===== src/rtl/mipi_dphy_pkg.sv =====
// Shared DPHY lane definitions: word width, sync byte, lane state and bit-order helper.
package mipi_dphy_pkg;

    localparam int unsigned DATA_W        = 16;
    localparam int unsigned OFF_W         = 4;
    localparam logic [7:0]  SYNC_BYTE_DEF = 8'hB8;

    typedef enum logic [1:0] {
        ST_IDLE   = 2'd0,
        ST_HUNT   = 2'd1,
        ST_LOCKED = 2'd2,
        ST_ERROR  = 2'd3
    } lane_state_e;

    // Mirror a raw word so the earliest wire bit lands in bit 0.
    function automatic logic [DATA_W-1:0] bit_rev16(input logic [DATA_W-1:0] d);
        logic [DATA_W-1:0] r;
        for (int i = 0; i < DATA_W; i++) begin
            r[i] = d[DATA_W-1-i];
        end
        return r;
    endfunction

endpackage


===== src/rtl/mipi_rx_lane_aligner_if.sv =====
// Per-lane bundle between the DPHY RX macro side and the lane aligner.
interface mipi_rx_lane_aligner_if;
    import mipi_dphy_pkg::*;

    logic              hs_en;
    logic [DATA_W-1:0] data_in;
    logic [DATA_W-1:0] data_out;
    logic              data_valid;
    logic              locked;
    logic [OFF_W-1:0]  sync_offset;
    logic              sync_err;
    logic              eot;

    modport master (
        output hs_en, data_in,
        input  data_out, data_valid, locked, sync_offset, sync_err, eot
    );

    modport slave (
        input  hs_en, data_in,
        output data_out, data_valid, locked, sync_offset, sync_err, eot
    );

endinterface


===== src/rtl/mipi_rx_sync_search.sv =====
// Priority encoder: lowest bit offset (0..15) in a 32-bit window holding the sync byte.
module mipi_rx_sync_search
    import mipi_dphy_pkg::*;
(
    input  logic [2*DATA_W-1:0] i_win,
    input  logic [7:0]          i_sync,
    output logic                o_hit_c,
    output logic [OFF_W-1:0]    o_off_c
);

    // Scan from the top down so the lowest matching offset is the last one written.
    always_comb begin
        o_hit_c = 1'b0;
        o_off_c = '0;
        for (int o = DATA_W - 1; o >= 0; o--) begin
            if (i_win[o +: 8] == i_sync) begin
                o_hit_c = 1'b1;
                o_off_c = OFF_W'(o);
            end
        end
    end

endmodule


===== src/rtl/mipi_rx_lane_aligner.sv =====
// One-lane HS receive aligner: hunts the sync byte at any bit offset, then emits byte-aligned words.
module mipi_rx_lane_aligner
    import mipi_dphy_pkg::*;
#(
    parameter logic [7:0]  SYNC_BYTE    = SYNC_BYTE_DEF,
    parameter int unsigned HUNT_TIMEOUT = 64,
    parameter bit          BIT_REV      = 1'b0
) (
    input  logic                   clk_byte,
    input  logic                   reset_n,
    mipi_rx_lane_aligner_if.slave  lane
);

    localparam int unsigned    CNT_W    = $clog2(HUNT_TIMEOUT) + 1;
    localparam logic [CNT_W-1:0] CNT_LAST = CNT_W'(HUNT_TIMEOUT - 1);
    localparam logic [CNT_W-1:0] CNT_MAX  = '1;

    logic [DATA_W-1:0]   w_din;
    logic [DATA_W-1:0]   r_d0, r_d1, r_d2;
    logic                r_en0, r_en1, r_en2;
    logic [3*DATA_W-1:0] w_x;
    logic                w_hit;
    logic [OFF_W-1:0]    w_hit_off;
    logic                w_match;

    lane_state_e         r_state, w_state_nx;
    logic [CNT_W-1:0]    r_cnt, w_cnt_nx;
    logic [DATA_W-1:0]   r_dout, w_dout_nx;
    logic                r_dv, w_dv_nx;
    logic                r_lock, w_lock_nx;
    logic [OFF_W-1:0]    r_off, w_off_nx;
    logic                r_err, w_err_nx;
    logic                r_eot, w_eot_nx;

    // Payload word that starts right after a sync byte at the given offset.
    function automatic logic [DATA_W-1:0] payload_at(input logic [3*DATA_W-1:0] x,
                                                     input logic [OFF_W-1:0]    off);
        return DATA_W'(x >> (32'(off) + 32'd8));
    endfunction

    assign w_din   = BIT_REV ? bit_rev16(lane.data_in) : lane.data_in;
    assign w_x     = {r_d0, r_d1, r_d2};
    assign w_match = w_hit & r_en1 & r_en2;

    mipi_rx_sync_search u_search (
        .i_win   (w_x[2*DATA_W-1:0]),
        .i_sync  (SYNC_BYTE),
        .o_hit_c (w_hit),
        .o_off_c (w_hit_off)
    );

    // Three-word raw history and its hs_en qualifiers.
    always_ff @(posedge clk_byte or negedge reset_n) begin
        if (!reset_n) begin
            r_d0  <= '0;
            r_d1  <= '0;
            r_d2  <= '0;
            r_en0 <= 1'b0;
            r_en1 <= 1'b0;
            r_en2 <= 1'b0;
        end else begin
            r_d0  <= w_din;
            r_d1  <= r_d0;
            r_d2  <= r_d1;
            r_en0 <= lane.hs_en;
            r_en1 <= r_en0;
            r_en2 <= r_en1;
        end
    end

    always_ff @(posedge clk_byte or negedge reset_n) begin
        if (!reset_n) begin
            r_state <= ST_IDLE;
            r_cnt   <= '0;
            r_dout  <= '0;
            r_dv    <= 1'b0;
            r_lock  <= 1'b0;
            r_off   <= '0;
            r_err   <= 1'b0;
            r_eot   <= 1'b0;
        end else begin
            r_state <= w_state_nx;
            r_cnt   <= w_cnt_nx;
            r_dout  <= w_dout_nx;
            r_dv    <= w_dv_nx;
            r_lock  <= w_lock_nx;
            r_off   <= w_off_nx;
            r_err   <= w_err_nx;
            r_eot   <= w_eot_nx;
        end
    end

    // Lane FSM; a low en0 overrides every state so burst end beats a same-cycle match.
    always_comb begin
        w_state_nx = r_state;
        w_cnt_nx   = r_cnt;
        w_dout_nx  = r_dout;
        w_dv_nx    = r_dv;
        w_lock_nx  = r_lock;
        w_off_nx   = r_off;
        w_err_nx   = 1'b0;
        w_eot_nx   = 1'b0;

        if (!r_en0) begin
            w_state_nx = ST_IDLE;
            w_cnt_nx   = '0;
            w_dv_nx    = 1'b0;
            w_lock_nx  = 1'b0;
            w_eot_nx   = (r_state == ST_LOCKED);
        end else begin
            unique case (r_state)
                ST_IDLE: begin
                    w_state_nx = ST_HUNT;
                    w_cnt_nx   = '0;
                end
                ST_HUNT: begin
                    if (r_cnt != CNT_MAX) begin
                        w_cnt_nx = r_cnt + CNT_W'(1);
                    end
                    // The word following the sync byte is already in the window, emit it now.
                    if (w_match) begin
                        w_state_nx = ST_LOCKED;
                        w_off_nx   = w_hit_off;
                        w_lock_nx  = 1'b1;
                        w_dout_nx  = payload_at(w_x, w_hit_off);
                        w_dv_nx    = 1'b1;
                    end else if (r_cnt >= CNT_LAST) begin
                        w_state_nx = ST_ERROR;
                        w_err_nx   = 1'b1;
                    end
                end
                ST_LOCKED: begin
                    w_dout_nx = payload_at(w_x, r_off);
                    w_dv_nx   = 1'b1;
                end
                ST_ERROR: begin
                    w_state_nx = ST_ERROR;
                end
                default: begin
                    w_state_nx = ST_IDLE;
                end
            endcase
        end
    end

    assign lane.data_out    = r_dout;
    assign lane.data_valid  = r_dv;
    assign lane.locked      = r_lock;
    assign lane.sync_offset = r_off;
    assign lane.sync_err    = r_err;
    assign lane.eot         = r_eot;

endmodule


===== src/flat_wrapper.sv =====
// flat-port wrapper written by rule: the top's interface ports become plain ports
module mipi_rx_lane_aligner_flat import mipi_dphy_pkg::*;
#(
    parameter logic [7:0]  SYNC_BYTE    = SYNC_BYTE_DEF,
    parameter int unsigned HUNT_TIMEOUT = 64,
    parameter bit          BIT_REV      = 1'b0
)
  (clk_byte, reset_n, lane_hs_en, lane_data_in, lane_data_out, lane_data_valid, lane_locked, lane_sync_offset, lane_sync_err, lane_eot);
  mipi_rx_lane_aligner_if lane_i ();
  input  logic clk_byte;
  input  logic reset_n;
  input wire logic [$bits(lane_i.hs_en)-1:0] lane_hs_en;
  input wire logic [$bits(lane_i.data_in)-1:0] lane_data_in;
  output wire logic [$bits(lane_i.data_out)-1:0] lane_data_out;
  output wire logic [$bits(lane_i.data_valid)-1:0] lane_data_valid;
  output wire logic [$bits(lane_i.locked)-1:0] lane_locked;
  output wire logic [$bits(lane_i.sync_offset)-1:0] lane_sync_offset;
  output wire logic [$bits(lane_i.sync_err)-1:0] lane_sync_err;
  output wire logic [$bits(lane_i.eot)-1:0] lane_eot;
  assign lane_i.hs_en = lane_hs_en;
  assign lane_i.data_in = lane_data_in;
  assign lane_data_out = lane_i.data_out;
  assign lane_data_valid = lane_i.data_valid;
  assign lane_locked = lane_i.locked;
  assign lane_sync_offset = lane_i.sync_offset;
  assign lane_sync_err = lane_i.sync_err;
  assign lane_eot = lane_i.eot;
  mipi_rx_lane_aligner #(.SYNC_BYTE(SYNC_BYTE), .HUNT_TIMEOUT(HUNT_TIMEOUT), .BIT_REV(BIT_REV)) u_core (.clk_byte(clk_byte), .reset_n(reset_n), .lane(lane_i));
endmodule

===== config.mk =====
export PLATFORM = ihp-sg13g2
export DESIGN_NAME = mipi_rx_lane_aligner_flat
export DESIGN_NICKNAME = d
export VERILOG_FILES = /design/src/rtl/mipi_dphy_pkg.sv /design/src/rtl/mipi_rx_lane_aligner_if.sv /design/src/rtl/mipi_rx_sync_search.sv /design/src/rtl/mipi_rx_lane_aligner.sv /design/src/flat_wrapper.sv
export SDC_FILE = /design/constraint.sdc
export NUM_CORES = 1
export LEC_CHECK = 0
export ABC_AREA = 1
export BUFFER_PORTS_ARGS = -buffer_cell sg13g2_buf_1
export CORE_MARGIN = 20
export CORE_UTILIZATION = 40
export CTS_BUF_LIST = sg13g2_buf_8
export DETAILED_ROUTE_END_ITERATION = 6
export RECOVER_POWER = 50
export SLEW_MARGIN = 20
export SYNTH_ARGS = -nofsm -noshare
export SYNTH_HDL_FRONTEND = slang
export SYNTH_HIERARCHICAL = 1
export SYNTH_SLANG_ARGS = --single-unit

===== constraint.sdc =====
create_clock -name clk_byte -period 2.22 [get_ports clk_byte]
set_input_delay 0.444 -clock clk_byte [delete_from_list [all_inputs] [get_ports clk_byte]]
set_output_delay 0.444 -clock clk_byte [all_outputs]
set_load 0.03 [all_outputs]

==> results of run 1 <==
[cell families after synthesis]
group | count (synthesis) | share of synthesized area
XOR/XNOR | 128 | 0.168
AO/OA/AOI/OAI | 20 | 0.0186
AND/OR/NAND/NOR | 414 | 0.331
multiplexers | 1 | 0.00164
buffers and inverters | 98 | 0.107
flip-flops | 84 | 0.373
other | 2 | 0.00131
[worst paths after layout]
path                                 start                        to
max reg2reg                 u_core/r_d1[0]   u_core/lane.data_out[8]
min in group asynchronous          reset_n  u_core/lane.data_out[13]
max in group asynchronous          reset_n            u_core/r_d1[9]
min reg2reg                u_core/r_d0[15]           u_core/r_d1[15]
max                         u_core/r_d1[0]   u_core/lane.data_out[8]
min                        u_core/r_d0[15]           u_core/r_d1[15]
[placed cells by master (no fill, tap or decap), types with 10 or more instances in the layout]
cell type | synthesis | final
dfrbpq_1 | 84 | 77
buf_1 | 15 | 113
nor2_1 | 23 | 23
nand3_1 | 154 | 154
buf_8 | 16 | 33
buf_4 | 9 | 10
nand2_2 | 21 | 27
nand2_1 | 152 | 146
xor2_1 | 83 | 83
xnor2_1 | 45 | 45
nand4_1 | 13 | 13
inv_1 | 38 | 50
[layout make-up]
class                   count  area (sq um)
fillers                  1659         14900
multi-input cells         563          5760
flip-flops and latches     84          4130
repair buffers            145          1400
clock buffers              17           401
inverters                  43           247
clock inverters            12          65.3
tie cells                   8          58.1
[power by group through the flow]
stage / logic [mW] / clock network [mW] / registers, mW
global route: 0.913 / 1.07 / 2.29
global placement: 0.807 / 0 / 2.29
finish: 0.827 / 0.987 / 2.28
CTS: 0.817 / 1.01 / 2.27
floorplan: 0.544 / 0 / 2.35
detailed placement: 0.810 / 0 / 2.29
[state kept, by name, indices dropped and copies added (netlist names)]
| name | count |
|---|---|
| u_core/lane.sync_offset | 4 |
| u_core/lane.eot | 1 |
| u_core/lane.sync_err | 1 |
| u_core/r_state | 2 |
| u_core/lane.data_out | 16 |
| u_core/r_en1 | 1 |
| u_core/lane.data_valid | 1 |
| u_core/r_en0 | 1 |
| u_core/r_cnt | 7 |
| u_core/r_d0 | 16 |
| u_core/lane.locked | 1 |
| u_core/r_en2 | 1 |
| u_core/r_d2 | 16 |
| u_core/r_d1 | 16 |
[stage by stage]
step / worst slack, ns / TNS [ns] / hold slack, ns / power (mW) / cells
after CTS: 0.00259 / 0 / 0.193 / 4.10 / 868
after detailed placement: -0.0494 / -0.318 / 0.184 / 3.10 / 837
after floorplan: 0.311 / 0 / 0.184 / 2.90 / 753
after global placement: 0.0132 / 0 / 0.184 / 3.10 / 837
after global routing: -0.189 / -2.61 / 0.195 / 4.27 / 872
final: 0.0469 / 0 / 0.191 / 4.09 / 872
[routing by layer]
| metal | wire length [um] | track usage |
|---|---|---|
| Metal2 | 10900 | 0.159 |
| Metal4 | 354 | 0.000529 |
| Metal5 | 3 | 0 |
| Metal3 | 8840 | 0.104 |
[critical path, delay by kind of cell (launching register included)]
family	cells	cell delay, ns
buffers and inverters	4	0.38
XOR/XNOR	1	0.09
AND/OR/NAND/NOR	23	1.29
flip-flops	1	0.21
AO/OA/AOI/OAI	1	0.08
[what timing repair did]
item / 4_1_cts / 5_1_grt
endpoints found under the setup margin: 16 / 16
pin swaps: 0 / 12
hold buffers: 0 / 0
resized for setup: 5 / 14
setup buffers: 2 / 4
==> qor.yml, run 1 <==
status:
  status: "finished with violations"
  violations: "max-fanout violations"
clocking:
  cts_buffer_depth: 2
  cts_tree: "built"
  cts.sinks: 84
  cts_root_buf: "buf_8"
  cts_made_buffers: 17
  clk_transition_reported_paths_ns: 0.03
  clk_latency_ns: 0.23
  cts-htree-levels: 4
detailed_routing:
  wl_per_cell_um: 23.1
  drt_iter0_markers: 301
  wl_um: 20100
  firstDrtPassIters: 4
  routed-via-count: 5052
  drc_errors: 0
  vias_per_cell: 5.79
  ant_nets: 0
worst_setup_path:
  startpoint_type: "flip-flop"
  reg2reg_depth: 29
  critPathMaxFanout: 8
  worstPathArrival_ns: 2.28
  r2r_setup_slack_ns: 0.05
  slowest_stage: "dfrbpq_2"
  slowest_delay_ns: 0.21
  endpoint_kind: "flip-flop"
  crit_type: "flip-flop to flip-flop"
  cp_common_cell: "nand2_2"
  worstPathRequired_ns: 2.33
floorplanning:
  die_w_um: 206
  io_pins: 43
  rows: 43
  start_util: 0.410
  n_tap_cell: 0
  die_h_um: 206
  dieArea_sq_um: 42500
  core_area_sq_um: 26900
placement:
  finalWeightedCongestion: 0.495
  place_hpwl_um: 15300
  io_buffers: 42
  postPlaceCellArea_sq_um: 11500
synthesis:
  yosysTopAreaCellShare: 0.373
  synth_commonest_cells: "nand3_1, nand2_1, dfrbpq_1, xor2_1, xnor2_1"
  ys_ff_latch: 84
  ys.flop_type: "dfrbpq_1"
  ys_top_cells_by_area: "dfrbpq_1, nand3_1, xor2_1"
  yosysSeqAreaShare: 0.373
  synth_warnings: 5
  post-synth-top-count-cell: "nand3_1"
  syn-cell-area_sq_um: 11000
  yosysTopAreaCell: "dfrbpq_1"
  ys_types: 33
  syn_area_per_cell_sq_um: 14.8
  syn_inst: 747
hold_path:
  worst_hold_path.num_cells: 0
  min_path_type: "flip-flop to flip-flop"
sta:
  clock_skew_ns: 0.00372
  relSlewSlack: 0.887
  timing.final.crit_share: 0.979
  worstMarginPinSlew_ns: 0.282
  fin_crit_ns: 2.17
  fmax_ghz: 0.460
  rsz0062_at_grt: "yes"
  final-setup-viol-count: 0
  finalHoldViolCount: 0
  maxSlewViolCount: 0
  drv_fanout: 1
finish:
  postLayoutCoreUtil: 0.448
  finish.instance_area_sq_um: 12100
  drive_gt1_frac: 0.127
  diodes: 0
  area_growth_pct: 9.17
  nNetsFinal: 881
power:
  power_density_nw_per_um2: 339
  comb_power_share: 0.202
  p_switching_uw: 975
  p_clk_frac: 0.241
  p_leak_nw: 989
  switching_share: 0.238
  p_int_mw: 3.11
  seq_power_share: 0.556
  ir_drop_mv: 18.5
global_route:
  grt_max_degree: 17
  grt_pass1_wl_um: 32200
  grt_overflow: 0
  grt_use_total: 0.0644
  grt_pass1_vias: 5137
  antenna_found_initial: 0
flow_run:
  drv_cap: 0
Power figures use the tool's default switching activity.
==> run 2: changes to the inputs <==
SETUP_SLACK_MARGIN = 0.5   (was default)
SYNTH_HIERARCHICAL = default   (was 1)
==> run 2 against run 1 <==
Compared with the run above: the flow still finishes with violations (max-fanout violations); fmax up 9.2%; power down 4.3%; synthesized cell count down 22%; utilization up 4.2 points; sequential power about the same; setup slack better by 0.18 ns; clock skew up 0.0042 ns; combinational power down 26%; hold slack better by 0.00072 ns; sequential share of layout area up 5.8 points.
==> qor.yml, run 2 <==
detailed_routing:
  wl_um: 17800  # was 20100 um
  routed-via-count: 4625  # was 5052
  wl_per_cell_um: 24.0  # was 23.1 um
  drc_errors: 0  # unchanged
  ant_nets: 0  # unchanged
  vias_per_cell: 6.22  # was 5.79
  drt_iter0_markers: 272  # was 301
  firstDrtPassIters: 4  # unchanged
flow_run:
  drv_cap: 0  # unchanged
sta:
  timing.final.crit_share: 0.897  # was 0.979
  fmax_ghz: 0.502  # was 0.460 GHz
  fin_crit_ns: 1.99  # was 2.17 ns
  finalHoldViolCount: 0  # unchanged
  final.setup.tns_ns: 0  # unchanged
  rsz0062_at_grt: "yes"  # unchanged
  final-setup-viol-count: 0  # unchanged
  setup_slack_ns: 0.230  # was 0.0469 ns
  whs_ns: 0.192  # was 0.191 ns
  drv_fanout: 1  # unchanged
  clock_skew_ns: 0.00792  # was 0.00372 ns
  maxSlewViolCount: 0  # unchanged
  worstMarginPinSlew_ns: 0.266  # was 0.282 ns
  relSlewSlack: 0.894  # was 0.887
worst_setup_path:
  worstPathArrival_ns: 2.11  # was 2.28 ns
  endpoint_kind: "flip-flop"  # unchanged
  crit_chain: "nand4_1 > nor2_2 > nor2_2 > nand2_2 > nand2_2 > nand2_2 > nand2_2 > nand2_2 > nand2_2 > nand2_2 > nand3_1 > buf_2 > buf_8 > buf_16 > nand3_1 > nand3_1 > nand3_1 > nand3_1 > nand2_1 > nand2_2 > nand2_2"
  critPathMaxFanout: 8  # unchanged
  slowest_stage: "dfrbpq_1"  # was dfrbpq_2
  slowest_delay_ns: 0.30  # was 0.21 ns
  startpoint_type: "flip-flop"  # unchanged
  worstPathRequired_ns: 2.34  # was 2.33 ns
  crit_type: "flip-flop to flip-flop"  # unchanged
  cp_common_cell: "nand2_2"  # unchanged
power:
  power_density_nw_per_um2: 379  # was 339 nW/um^2
  p_leak_nw: 730  # was 989 nW
  ir_drop_mv: 6.83  # was 18.5 mV
finish:
  layout_commonest_cell: "nand3_1"  # unchanged
  diodes: 0  # unchanged
  final_cell_mix: "nand3_1, buf_1, nand2_1"  # was nand3_1, nand2_1, buf_1
  nNetsFinal: 753  # was 881
  area_growth_pct: 19.4  # was 9.17%
  drive_gt1_frac: 0.231  # was 0.127
  finish.instance_area_sq_um: 10300  # was 12100 sq um
  fillCellCount: 1257  # was 1659
global_route:
  grt_use_total: 0.0693  # was 0.0644
  grt_pass1_wl_um: 28100  # was 32200 um
  grt_overflow: 0  # unchanged
  grt_max_degree: 17  # unchanged
  antenna_found_initial: 0  # unchanged
  grt_pass1_vias: 4432  # was 5137
synthesis:
  synth_warnings: 1  # was 5
  yosysTopAreaCell: "dfrbpq_1"  # unchanged
  syn_inst: 584  # was 747
  yosysTopAreaCellShare: 0.476  # was 0.373
  yosysSeqAreaShare: 0.476  # was 0.373
  synth_commonest_cells: "nand3_1, nand2_1, dfrbpq_1, nand2_2, inv_1"  # was nand3_1, nand2_1, dfrbpq_1, xor2_1, xnor2_1
  ys_types: 29  # was 33
  ys_top_cells_by_area: "dfrbpq_1, nand3_1, nand2_1"  # was dfrbpq_1, nand3_1, xor2_1
  syn_area_per_cell_sq_um: 14.8  # about the same
  syn-cell-area_sq_um: 8650  # was 11000 sq um
  synth_nets: 603
  post-synth-top-count-cell: "nand3_1"  # unchanged
  ys.flop_type: "dfrbpq_1"  # unchanged
  ys_ff_latch: 84  # unchanged
clocking:
  cts_made_buffers: 17  # unchanged
  cts_buffer_depth: 2  # unchanged
  clk_transition_reported_paths_ns: 0.04  # was 0.03 ns
  cts-htree-levels: 4  # unchanged
  cts_tree: "built"  # unchanged
  cts_root_buf: "buf_8"  # unchanged
  clk_latency_ns: 0.23  # about the same
  cts.sinks: 84  # unchanged
status:
  status: "finished with violations"  # unchanged
  violations: "max-fanout violations"  # unchanged
placement:
  io_buffers: 42  # unchanged
  place_hpwl_um: 13000  # was 15300 um
  postPlaceCellArea_sq_um: 8960  # was 11500 sq um
  pre_cts_slack_ns: 0.101  # was -0.0494 ns
  finalWeightedCongestion: 0.565  # was 0.495
floorplanning:
  core_area_sq_um: 21100  # was 26900 sq um
  die_w_um: 187  # was 206 um
  io_pins: 43  # unchanged
  die_h_um: 187  # was 206 um
  dieArea_sq_um: 35000  # was 42500 sq um
  start_util: 0.410  # about the same
  n_tap_cell: 0  # unchanged
  rows: 38  # was 43
hold_path:
  min_path_type: "flip-flop to flip-flop"  # unchanged
-- run 2: cell types whose count changed after synthesis, moves of 5 or more --
| cell | delta |
|---|---|
| nand2_2 | +28 |
| nor2_2 | -6 |
| buf_1 | -9 |
| xnor2_1 | -45 |
| xor2_1 | -83 |
| buf_4 | -5 |
| nor3_2 | -5 |
| nor4_2 | -5 |
| nor2_1 | +7 |
| nand2_1 | -42 |
| inv_2 | +6 |
| buf_8 | -11 |
-- run 2: routing by layer --
| metal | routed length (um) | track usage | part of all wire |
|---|---|---|---|
| Metal2 | 9550 | 0.179 | 0.54 |
| Metal3 | 7120 | 0.101 | 0.40 |
| Metal4 | 1140 | 0.00635 | 0.064 |
| Metal5 | 31 | 0 | 0.0017 |
-- run 2: area by class of cell --
type                    instances  area [sq um]  share of cell area
clock buffers                  17           401              0.0388
inverters                      53           392              0.0379
multi-input cells             418          3900               0.377
clock inverters                12          65.3             0.00632
flip-flops and latches         84          4130               0.400
repair buffers                160          1440               0.140
-- run 2: timing repair --
| item | 4_1_cts | 5_1_grt |
|---|---|---|
| endpoints found under the setup margin | 16 | 23 |
| pin swaps | 40 | 52 |
| setup buffers | 35 | 21 |
| endpoints found under the hold margin | 0 | 0 |
| gates resized for setup | 81 | 36 |
| hold buffers | 0 | 0 |
-- run 2: worst paths after layout --
kind | from | endpoint | slack (ns) | cells past startpoint
max | u_core.r_d1[0] | u_core.lane.data_out[6] | 0.23 | 21
min | u_core.r_d0[10] | u_core.r_d1[10] | 0.19 | 0
max in group asynchronous | reset_n | u_core.r_state[1] | 1.13 | 3
min in group asynchronous | reset_n | u_core.r_d2[10] | 0.63 | 2
max reg2reg | u_core.r_d1[0] | u_core.lane.data_out[6] | 0.23 | 21
min reg2reg | u_core.r_d0[10] | u_core.r_d1[10] | 0.19 | 0
-- run 2: stage by stage --
stage | util | instances | power (mW)
floorplan | - | 584 | 2.72
global placement | 0.425 | 659 | 2.88
detailed placement | 0.425 | 659 | 2.89
CTS | 0.475 | 723 | 3.94
global route | 0.490 | 744 | 4.08
finish | 0.490 | 744 | 3.91
-- run 2: kinds of logic (layout without fill, tap and decap cells) --
family	count (synthesis)	after routing	share of synthesized area
buffers and inverters	82	242	0.0940
AND/OR/NAND/NOR	395	395	0.404
AO/OA/AOI/OAI	23	23	0.0268
flip-flops	84	84	0.476
-- run 2: critical path, delay by kind of cell (launching register included) --
kind | cells | cell delay [ns]
AND/OR/NAND/NOR | 18 | 1.29
flip-flops | 1 | 0.30
buffers and inverters | 3 | 0.29
-- run 2: report_power, final --
part,switching (mW),internal [mW],total [mW]
registers,0.0758,2.24,2.31
clock network,0.411,0.574,0.986
logic,0.396,0.220,0.616
==> run 3: changes to the inputs <==
CTS_BUF_LIST = sg13g2_buf_4   (was sg13g2_buf_8)
==> run 3 against run 2 <==
Compared with the run above: power decreased by 7.8%; first-iteration DRC count increased by 4.4%; global-route usage decreased by 0.068 points; fmax decreased by 1.2%; utilization increased by 0.59 points; critical endpoint is now u_core.lane.data_out[0]; the run still ends with max-fanout violations unresolved; die area unchanged.
==> qor.yml, run 3 (synthesis results as in run 2) <==
sta:
  finalHoldViolCount: 0  # unchanged
  final.setup.tns_ns: 0  # unchanged
  clock_skew_ns: 0.0165  # was 0.00792 ns
  relSlewSlack: 0.893  # was 0.894
  rsz0062_at_grt: "yes"  # unchanged
  worstMarginPinSlew_ns: 0.269  # was 0.266 ns
  final-setup-viol-count: 0  # unchanged
  fin_crit_ns: 2.01  # was 1.99 ns
  maxSlewViolCount: 0  # unchanged
  fmax_ghz: 0.496  # was 0.502 GHz
  drv_fanout: 1  # unchanged
  timing.final.crit_share: 0.907  # was 0.897
  whs_ns: 0.192  # about the same
clocking:
  clk_latency_ns: 0.29  # was 0.23 ns
  cts-hold-fix-buffers: 0  # unchanged
  clk_transition_reported_paths_ns: 0.06  # was 0.04 ns
  cts.sinks: 84  # unchanged
  cts_root_buf: "buf_4"  # was buf_8
  cts_made_buffers: 17  # unchanged
  cts_tree: "built"  # unchanged
  cts_buffer_depth: 2  # unchanged
  cts-htree-levels: 4  # unchanged
worst_setup_path:
  slowest_stage: "dfrbpq_1"  # unchanged
  critPathMaxFanout: 6  # was 8
  crit_chain: "nand4_1 > nor2_2 > nor2_2 > nand2_2 > nand2_2 > nand2_2 > nand2_2 > nand2_2 > nand2_2 > nand2_2 > nand3_1 > buf_1 > nand2_2 > buf_8 > buf_16 > nand2_2 > buf_1 > nand3_1 > nand3_1 > nand3_1 > nand2_1 > nand2_1 > nand2_1"  # was nand4_1 > nor2_2 > nor2_2 > nand2_2 > nand2_2 > nand2_2 > nand2_2 > nand2_2 > nand2_2 > nand2_2 > nand3_1 > buf_2 > buf_8 > buf_16 > nand3_1 > nand3_1 > nand3_1 > nand3_1 > nand2_1 > nand2_2 > nand2_2
  reg2reg_to: "u_core.lane.data_out[0]"  # was u_core.lane.data_out[6]
  crit_type: "flip-flop to flip-flop"  # unchanged
  reg2reg_depth: 23  # was 21
  endpoint_kind: "flip-flop"  # unchanged
  worstPathRequired_ns: 2.39  # was 2.34 ns
  r2r_setup_slack_ns: 0.21  # was 0.23 ns
  slowest_delay_ns: 0.31  # was 0.30 ns
  startpoint_type: "flip-flop"  # unchanged
  cp_common_cell: "nand2_2"  # unchanged
  reg2reg_from: "u_core.r_d1[0]"  # unchanged
  worstPathArrival_ns: 2.19  # was 2.11 ns
  crit_start: "u_core.r_d1[0]"  # unchanged
power:
  ir_drop_mv: 5.56  # was 6.83 mV
  power_density_nw_per_um2: 345  # was 379 nW/um^2
  p_leak_nw: 726  # was 730 nW
finish:
  regArea_sq_um: 4130  # unchanged
  instances_no_fill: 753  # was 744
  layout_commonest_cell: "nand3_1"  # unchanged
  drive_gt1_frac: 0.246  # was 0.231
  diodes: 0  # unchanged
  final_cell_mix: "nand3_1, buf_1, nand2_1"  # unchanged
  area_growth_pct: 20.9  # was 19.4%
  multi_input_area_sq_um: 3920  # was 3900 sq um
  finish.instance_area_sq_um: 10500  # was 10300 sq um
  nNetsFinal: 762  # was 753
  fillCellCount: 1237  # was 1257
detailed_routing:
  vias_per_cell: 6.21  # was 6.22
  wl_metal3_um: 7260  # was 7120 um
  drt_iter0_markers: 284  # was 272
  ant_nets: 0  # unchanged
  routed-via-count: 4675  # was 4625
  firstDrtPassIters: 5  # was 4
  wl_metal2_um: 9730  # was 9550 um
  wl_um: 18100  # was 17800 um
  wl_per_cell_um: 24.0  # about the same
  drc_errors: 0  # unchanged
  wl_metal4_um: 1080  # was 1140 um
global_route:
  grt_max_degree: 17  # unchanged
  grt_use_total: 0.0686  # was 0.0693
  grt_pass1_wl_um: 27900  # was 28100 um
  grt_overflow: 0  # unchanged
  antenna_found_initial: 0  # unchanged
  grt_pass1_vias: 4387  # was 4432
flow_run:
  drv_cap: 0  # unchanged
floorplanning:
  die_h_um: 187  # unchanged
  core_area_sq_um: 21100  # unchanged
  dieArea_sq_um: 35000  # unchanged
  die_w_um: 187  # unchanged
  rows: 38  # unchanged
  n_tap_cell: 0  # unchanged
  io_pins: 43  # unchanged
  start_util: 0.410  # unchanged
placement:
  dp.cells: 659  # unchanged
  io_buffers: 42  # unchanged
  finalWeightedCongestion: 0.565  # unchanged
  place_hpwl_um: 13000  # unchanged
  postPlaceCellArea_sq_um: 8960  # unchanged
hold_path:
  min_path_type: "flip-flop to flip-flop"  # unchanged
  hold_start: "u_core.r_d0[10]"  # unchanged
  worstHoldEndpoint: "u_core.r_d1[10]"  # unchanged
  worst_hold_path.num_cells: 0  # unchanged
status:
  violations: "max-fanout violations"  # unchanged
  status: "finished with violations"  # unchanged
## run 3: changes by cell type in the layout (fill, tap and decap cells not counted)
cell,change
buf_4,+15
a21oi_1,-1
nand2_1,-1
buf_8,-9
nor2b_1,-1
nand2_2,+1
buf_16,+2
buf_2,-1
nor2_2,+3
buf_1,+2
a21oi_2,+1
nor2_1,-3
nor2b_2,+1
## run 3: cell type report
cell class              instances  share of cell area
clock buffers                  17              0.0236
flip-flops and latches         84               0.395
multi-input cells             418               0.375
inverters                      53              0.0375
clock inverters                12             0.00625
repair buffers                169               0.162
## run 3: worst max-delay path, delay by kind of cell (launching register included)
kind | cells | cell delay [ns]
and+or+nand+nor | 19 | 1.22
DFF | 1 | 0.31
buffers and inverters | 4 | 0.36
## run 3: per-stage QoR
step                      setup WS [ns]  utilization  power (mW)
after floorplan                   0.587            -        2.72
after global routing             0.0863        0.496        3.77
after CTS                         0.369        0.466        3.59
after global placement            0.146        0.425        2.88
final                             0.206        0.496        3.61
after detailed placement          0.101        0.425        2.89
## run 3: worst max-delay path by stage
stage	to	slack, ns	depth (start not counted)
final	u_core.lane.data_out[0]	0.21	23
after global routing	u_core.lane.data_out[10]	0.09	23
after CTS	u_core.lane.data_out[2]	0.37	22
after detailed placement	u_core.lane.data_out[10]	0.10	18
after global placement	u_core.lane.data_out[10]	0.15	18
after floorplan	u_core.lane.data_out[12]	0.59	18
## run 3: per-layer routing
metal   GRT usage  vias up  part of all wire
Metal1          -     2345                 -
Metal2      0.179     2119              0.54
Metal5          0        -           0.00072
Metal3      0.101      207              0.40
Metal4    0.00324        4             0.060
## run 3: what timing repair did
action / in CTS / in global routing
setup buffers: 31 / 34
pin swaps: 36 / 49
resized for setup: 78 / 67
endpoints found under the hold margin: 0 / 0
endpoints found under the setup margin: 16 / 23
## run 3: power breakdown
group / total (mW) / switching [mW] / internal (mW)
clock: 0.660 / 0.364 / 0.296
combinational: 0.642 / 0.402 / 0.241
sequential: 2.31 / 0.0765 / 2.23
total: 3.61 / 0.842 / 2.77
